`config.mk`:
```
export PLATFORM = asap7
export DESIGN_NAME = seg_scan_driver
export DESIGN_NICKNAME = d
export VERILOG_FILES = /design/src/rtl/seg_pkg.sv /design/src/rtl/seg7_hex_dec.sv /design/src/rtl/seg_scan_driver.sv
export SDC_FILE = /design/constraint.sdc
export NUM_CORES = 1
export LEC_CHECK = 0
export BUFFER_PORTS_ARGS = -buffer_cell BUFx2_ASAP7_75t_R
export CAP_MARGIN = 10
export CORE_ASPECT_RATIO = 1.5
export CORE_MARGIN = 1.2
export CORE_UTILIZATION = 30
export CORNER = WC
export DETAILED_ROUTE_END_ITERATION = 16
export PLACE_DENSITY = 0.5
export SLEW_MARGIN = 10
export SYNTH_ARGS = -nofsm -noshare
export SYNTH_HDL_FRONTEND = slang
export SYNTH_SLANG_ARGS = --single-unit
```
`constraint.sdc`:
```
# times in ps, capacitances in fF
create_clock -name clk -period 470 [get_ports clk]
set_input_delay 47 -clock clk [delete_from_list [all_inputs] [get_ports clk]]
set_output_delay 47 -clock clk [all_outputs]
set_load 0.5 [all_outputs]
```
`src/rtl/seg_pkg.sv`:
```
// Seven-segment constants: hex glyph table, blank code and segment bit positions.
// Definitions only; no timing or flow control.
package seg_pkg;

    localparam int SEG_A  = 0;
    localparam int SEG_B  = 1;
    localparam int SEG_C  = 2;
    localparam int SEG_D  = 3;
    localparam int SEG_E  = 4;
    localparam int SEG_F  = 5;
    localparam int SEG_G  = 6;
    localparam int SEG_DP = 7;

    localparam logic [7:0] SEG_OFF = 8'h00;

    // Glyphs are logical (1 = lit), bit 0 = segment a
    localparam logic [6:0] SEG_HEX_0 = 7'h3F;
    localparam logic [6:0] SEG_HEX_1 = 7'h06;
    localparam logic [6:0] SEG_HEX_2 = 7'h5B;
    localparam logic [6:0] SEG_HEX_3 = 7'h4F;
    localparam logic [6:0] SEG_HEX_4 = 7'h66;
    localparam logic [6:0] SEG_HEX_5 = 7'h6D;
    localparam logic [6:0] SEG_HEX_6 = 7'h7D;
    localparam logic [6:0] SEG_HEX_7 = 7'h07;
    localparam logic [6:0] SEG_HEX_8 = 7'h7F;
    localparam logic [6:0] SEG_HEX_9 = 7'h6F;
    localparam logic [6:0] SEG_HEX_A = 7'h77;
    localparam logic [6:0] SEG_HEX_B = 7'h7C;
    localparam logic [6:0] SEG_HEX_C = 7'h39;
    localparam logic [6:0] SEG_HEX_D = 7'h5E;
    localparam logic [6:0] SEG_HEX_E = 7'h79;
    localparam logic [6:0] SEG_HEX_F = 7'h71;

endpackage

```
`src/rtl/seg7_hex_dec.sv`:
```
// Hex nibble to seven-segment glyph, purely combinational (0 cycles).
// No flow control; output follows input.
module seg7_hex_dec
    import seg_pkg::*;
(
    input  logic [3:0] nibble,
    output logic [6:0] segs
);

    always_comb begin
        segs = SEG_HEX_0;
        case (nibble)
            4'h0: segs = SEG_HEX_0;
            4'h1: segs = SEG_HEX_1;
            4'h2: segs = SEG_HEX_2;
            4'h3: segs = SEG_HEX_3;
            4'h4: segs = SEG_HEX_4;
            4'h5: segs = SEG_HEX_5;
            4'h6: segs = SEG_HEX_6;
            4'h7: segs = SEG_HEX_7;
            4'h8: segs = SEG_HEX_8;
            4'h9: segs = SEG_HEX_9;
            4'hA: segs = SEG_HEX_A;
            4'hB: segs = SEG_HEX_B;
            4'hC: segs = SEG_HEX_C;
            4'hD: segs = SEG_HEX_D;
            4'hE: segs = SEG_HEX_E;
            4'hF: segs = SEG_HEX_F;
        endcase
    end

endmodule

```
`src/rtl/seg_scan_driver.sv`:
```
// Multiplexed hex display scanner with shadowed data, leading-zero blanking and blink; seg/an registered, 1 cycle latency.
// No backpressure: free-running scan, load is accepted on any cycle.
module seg_scan_driver
    import seg_pkg::*;
#(
    parameter int DIGITS       = 4,
    parameter int CLK_DIV      = 1000,
    parameter int BLINK_FRAMES = 64,
    parameter int ACTIVE_LOW   = 1
) (
    input  logic                  clk,
    input  logic                  rst,
    input  logic                  load,
    input  logic [4*DIGITS-1:0]   data,
    input  logic [DIGITS-1:0]     dp,
    input  logic [DIGITS-1:0]     blink_mask,
    input  logic                  lz_en,
    output logic [7:0]            seg,
    output logic [DIGITS-1:0]     an
);

    localparam int DIV_W = (CLK_DIV > 1)      ? $clog2(CLK_DIV)      : 1;
    localparam int DIG_W = (DIGITS > 1)       ? $clog2(DIGITS)       : 1;
    localparam int FRM_W = (BLINK_FRAMES > 1) ? $clog2(BLINK_FRAMES) : 1;

    localparam logic [DIV_W-1:0] DIV_LAST = DIV_W'(CLK_DIV - 1);
    localparam logic [DIG_W-1:0] DIG_LAST = DIG_W'(DIGITS - 1);
    localparam logic [FRM_W-1:0] FRM_LAST = FRM_W'(BLINK_FRAMES - 1);

    localparam logic [7:0]        SEG_POL = (ACTIVE_LOW != 0) ? 8'hFF : 8'h00;
    localparam logic [DIGITS-1:0] AN_POL  = (ACTIVE_LOW != 0) ? {DIGITS{1'b1}} : {DIGITS{1'b0}};

    logic [DIV_W-1:0]    div_cnt;
    logic [DIG_W-1:0]    digit_idx;
    logic [FRM_W-1:0]    frame_cnt;
    logic                blink_phase;
    logic [4*DIGITS-1:0] data_sh;
    logic [DIGITS-1:0]   dp_sh;
    logic [DIGITS-1:0]   blink_sh;

    logic                div_tc;
    logic                dig_tc;
    logic                frm_tc;
    logic [3:0]          cur_nib;
    logic [6:0]          glyph;
    logic [DIGITS-1:0]   lead_zero;
    logic                blank;
    logic [7:0]          seg_log;
    logic [DIGITS-1:0]   an_log;

    assign div_tc = (div_cnt == DIV_LAST);
    assign dig_tc = (digit_idx == DIG_LAST);
    assign frm_tc = (frame_cnt == FRM_LAST);

    always_ff @(posedge clk) begin
        if (rst) begin
            div_cnt     <= '0;
            digit_idx   <= '0;
            frame_cnt   <= '0;
            blink_phase <= 1'b0;
        end else begin
            div_cnt <= div_tc ? '0 : div_cnt + 1'b1;
            if (div_tc) begin
                digit_idx <= dig_tc ? '0 : digit_idx + 1'b1;
                if (dig_tc) begin
                    frame_cnt <= frm_tc ? '0 : frame_cnt + 1'b1;
                    if (frm_tc) begin
                        blink_phase <= ~blink_phase;
                    end
                end
            end
        end
    end

    // Whole word captured in one edge so the display never shows a half-updated value
    always_ff @(posedge clk) begin
        if (rst) begin
            data_sh  <= '0;
            dp_sh    <= '0;
            blink_sh <= '0;
        end else if (load) begin
            data_sh  <= data;
            dp_sh    <= dp;
            blink_sh <= blink_mask;
        end
    end

    assign cur_nib = data_sh[{digit_idx, 2'b00} +: 4];

    seg7_hex_dec u_dec (
        .nibble (cur_nib),
        .segs   (glyph)
    );

    // lead_zero[i] is set when nibble i and every nibble above it are zero
    always_comb begin
        logic upper_zero;
        upper_zero = 1'b1;
        lead_zero  = '0;
        for (int i = DIGITS - 1; i >= 0; i--) begin
            upper_zero   = upper_zero & (data_sh[4*i +: 4] == 4'h0);
            lead_zero[i] = upper_zero;
        end
    end

    always_comb begin
        blank = (lz_en && (digit_idx != '0) && lead_zero[digit_idx]) ||
                (blink_phase && blink_sh[digit_idx]);
        seg_log                = SEG_OFF;
        seg_log[SEG_G:SEG_A]   = glyph;
        seg_log[SEG_DP]        = dp_sh[digit_idx];
        if (blank) begin
            seg_log = SEG_OFF;
        end
        an_log            = '0;
        an_log[digit_idx] = 1'b1;
    end

    always_ff @(posedge clk) begin
        if (rst) begin
            seg <= SEG_OFF ^ SEG_POL;
            an  <= AN_POL;
        end else begin
            seg <= seg_log ^ SEG_POL;
            an  <= an_log ^ AN_POL;
        end
    end

endmodule
```
==> impl_metrics.py <==
metrics = {
    "drt": {
        "m2Wirelength_um": 272,
        "drc": 0,
        "wl_m3_um": 316,
        "m4WireLength_um": 49,
        "vias": 2468,
        "finalWirelength_um": 661,
        "avgRoutedWirePerCell_um": 1.506,
        "ant_nets": 0,
        "drt_iter0_drc": 78,
        "first_pass_iters": 3,
        "via_per_inst": 5.622,
    },
    "finish": {
        "final_core_util_pct": 35.09,
        "final_common_cell": "BUFx2",
        "multi_input_area_um2": 20.66,
        "num-nets-final": 362,
        "seqCellArea_um2": 16.04,
        "n_antenna_cell": 0,
        "drive_gt1_share_pct": 47.76,
        "syn_to_final_growth_pct": 14.81,
        "layout_common_cells": "66 x BUFx2, 55 x DFFHQNx1, 37 x NAND2x1, 28 x OA211x2, 25 x AND2x2",
        "fill_cells": 651,
    },
    "timing": {
        "maxSlewHeadroom_pct": 51.93,
        "hold_viol_final": 0,
        "period_minus_slack_ps": 443.7,
        "fin_skew_ps": 6.160,
        "min_period_over_period_pct": 94.41,
        "maxSlewViolCount": 0,
        "fmax_ghz": 2.254,
        "hold_ws_ps": 5.185,
        "setup_viol": 0,
        "rsz0062_at_grt": "no",
        "setup_tns_ps": 0,
        "worstMarginPinSlew_ps": 153.8,
    },
    "clocking": {
        "cts_resized": 0,
        "cts_tree": "done",
        "clkLatencyLatePin_ps": 86,
        "cts_buffers": 5,
        "post-cts-setup-buffers": 0,
        "clk_path_buf_depth": 2,
        "ctsHoldBuffers": 0,
        "cts-root-buf": "BUFx4",
        "clkTransAtPathRegs_ps": 45,
        "cts_sinks": 55,
        "h-tree-depth": 2,
    },
    "hold_path": {
        "min_from": "data[5]",
        "min_to": "data_sh[5]$_SDFFE_PP0P_",
        "whs_path_depth": 2,
        "min_path_type": "in2reg",
    },
    "floorplan": {
        "die_y_um": 16.64,
        "boundaryPins": 40,
        "die_w_um": 11.89,
        "core.rowCount": 52,
        "dieArea_um2": 197.9,
        "initial_core_util_pct": 30.56,
        "coreArea_um2": 132.7,
    },
    "worst_setup_path": {
        "r2r_start": "div_cnt[5]$_SDFF_PP0_",
        "arrival_ps": 510,
        "worstPathMaxFanout": 6,
        "r2r_end": "blink_phase$_SDFFE_PP0P_",
        "reg2reg_depth": 5,
        "start_kind": "flip-flop",
        "worstSetupPathType": "reg2reg",
        "rrSetupSlack_ps": 26,
        "endpoint_kind": "flip-flop",
        "crit_required_ps": 536,
    },
    "pwr": {
        "vdd_drop_max_uv": 1519,
        "power_density_nw_per_um2": 4373,
        "p_leak_nw": 513.4,
        "finalPower_mw": 0.2036,
    },
    "logic_synthesis": {
        "synth.avg_cell_area_um2": 0.1356,
        "synth_area_leaders": "DFFHQNx1 40%, OA211x2 8.1%, NAND2x1 8.0%",
        "async_flop_share_pct": 0,
        "seq_area_frac_synth_pct": 39.55,
        "synth.ff_latch_count": 55,
        "synthCells": 299,
        "syn_area_um2": 40.55,
        "synth.top_cell.area_share_pct": 39.55,
        "synth_area_leader_cell": "DFFHQNx1",
        "synth_nets": 327,
        "synth-warning-count": 1,
        "synth-main-ff-cell": "DFFHQNx1",
        "ys_types": 30,
    },
    "run": {
        "maxCapViolCount": 0,
    },
    "global_route": {
        "track_usage_pct": 4.217,
        "grt_pass1_vias": 2304,
        "grt_start_max_net_pins": 29,
        "grt_pass1_wl_um": 1088,
        "grt_overflow": 0,
    },
    "placement": {
        "port_buffers": 39,
        "place.gp.congestion": 0.5309,
        "dp_hpwl_um": 507,
    },
    "run_status": {
        "status": "finished clean",
    },
}
layer usage:
metal	part of all wire, %	global-route usage (%)	vias up
M7	0	0	-
M6	0	0	0
M5	3.3	1.514	0
M4	7.4	1.832	17
M3	48	8.089	66
M2	41	9.244	1301
M1	-	-	1084
power breakdown:
| group | leakage [nW] | internal (mW) | switching, mW |
|---|---|---|---|
| clock network | 12.8 | 0.0209 | 0.0340 |
| logic | 344 | 0.0183 | 0.0124 |
| registers | 156 | 0.114 | 0.00384 |
| total | 513 | 0.153 | 0.0503 |
logic make-up after synthesis:
| kind of cell | after synthesis | share of synthesized area [%] |
|---|---|---|
| fa+ha+maj | 1 | 0.3236 |
| compound gates | 68 | 23.77 |
| simple gates | 107 | 23.70 |
| xor+xnor | 8 | 3.164 |
| flops | 55 | 39.55 |
| buf+inv | 60 | 9.493 |
stage by stage:
step / instance area, um2 / cells / setup WS (ps)
2_1_floorplan: 40.55 / 299 / 14.17
3_3_place_gp: 44.44 / 413 / 34.77
3_5_place_dp: 44.44 / 413 / 32.29
4_1_cts: 45.24 / 421 / 25.22
5_1_grt: 46.55 / 439 / 15.28
6_report: 46.55 / 439 / 26.27
cell type report:
class / count / share of cell area, %
Multi-Input combinational cell: 184 / 44.38
Tap cell: 104 / 6.514
Clock buffer: 7 / 1.503
Clock inverter: 1 / 0.2192
Inverter: 19 / 1.816
Sequential cell: 55 / 34.45
Timing Repair Buffer: 69 / 11.12
flip-flops by register name, summed over array words and instances (netlist names):
name / flops
data_sh: 16
div_cnt: 10
seg: 8
frame_cnt: 6
an: 4
blink_sh: 4
dp_sh: 4
digit_idx: 2
blink_phase: 1
synthesized netlist by cell type, types with 3 or more instances:
cell type	number
AOI211x1	6
BUFx2	39
OR4x1	4
AND4x1	3
AND2x2	25
NAND2x1	37
AO211x2	10
OA211x2	28
OAI21x1	5
OR2x2	5
AO21x1	6
NOR2x1	5
AND3x1	12
XOR2x2	7
INVx1	19
AO221x1	6
OR3x1	12
DFFHQNx1	55
worst max-delay path: stages (launching register included):
cell      delay (ps)
DFFHQNx1          99
OR3x1             55
OR5x1            100
OR5x1             85
XOR2x2            57
AND2x4            27
worst max-delay path by stage:
stage / cells after the start / slack [ps] / start / endpoint
2_1_floorplan: 6 / 14 / div_cnt[0]$_SDFF_PP0_ / blink_phase$_SDFFE_PP0P_
3_3_place_gp: 5 / 35 / div_cnt[5]$_SDFF_PP0_ / blink_phase$_SDFFE_PP0P_
3_5_place_dp: 5 / 32 / div_cnt[5]$_SDFF_PP0_ / blink_phase$_SDFFE_PP0P_
4_1_cts: 5 / 25 / div_cnt[5]$_SDFF_PP0_ / blink_phase$_SDFFE_PP0P_
5_1_grt: 5 / 15 / div_cnt[5]$_SDFF_PP0_ / blink_phase$_SDFFE_PP0P_
6_report: 5 / 26 / div_cnt[5]$_SDFF_PP0_ / blink_phase$_SDFFE_PP0P_
Power figures use the tool's default switching activity.
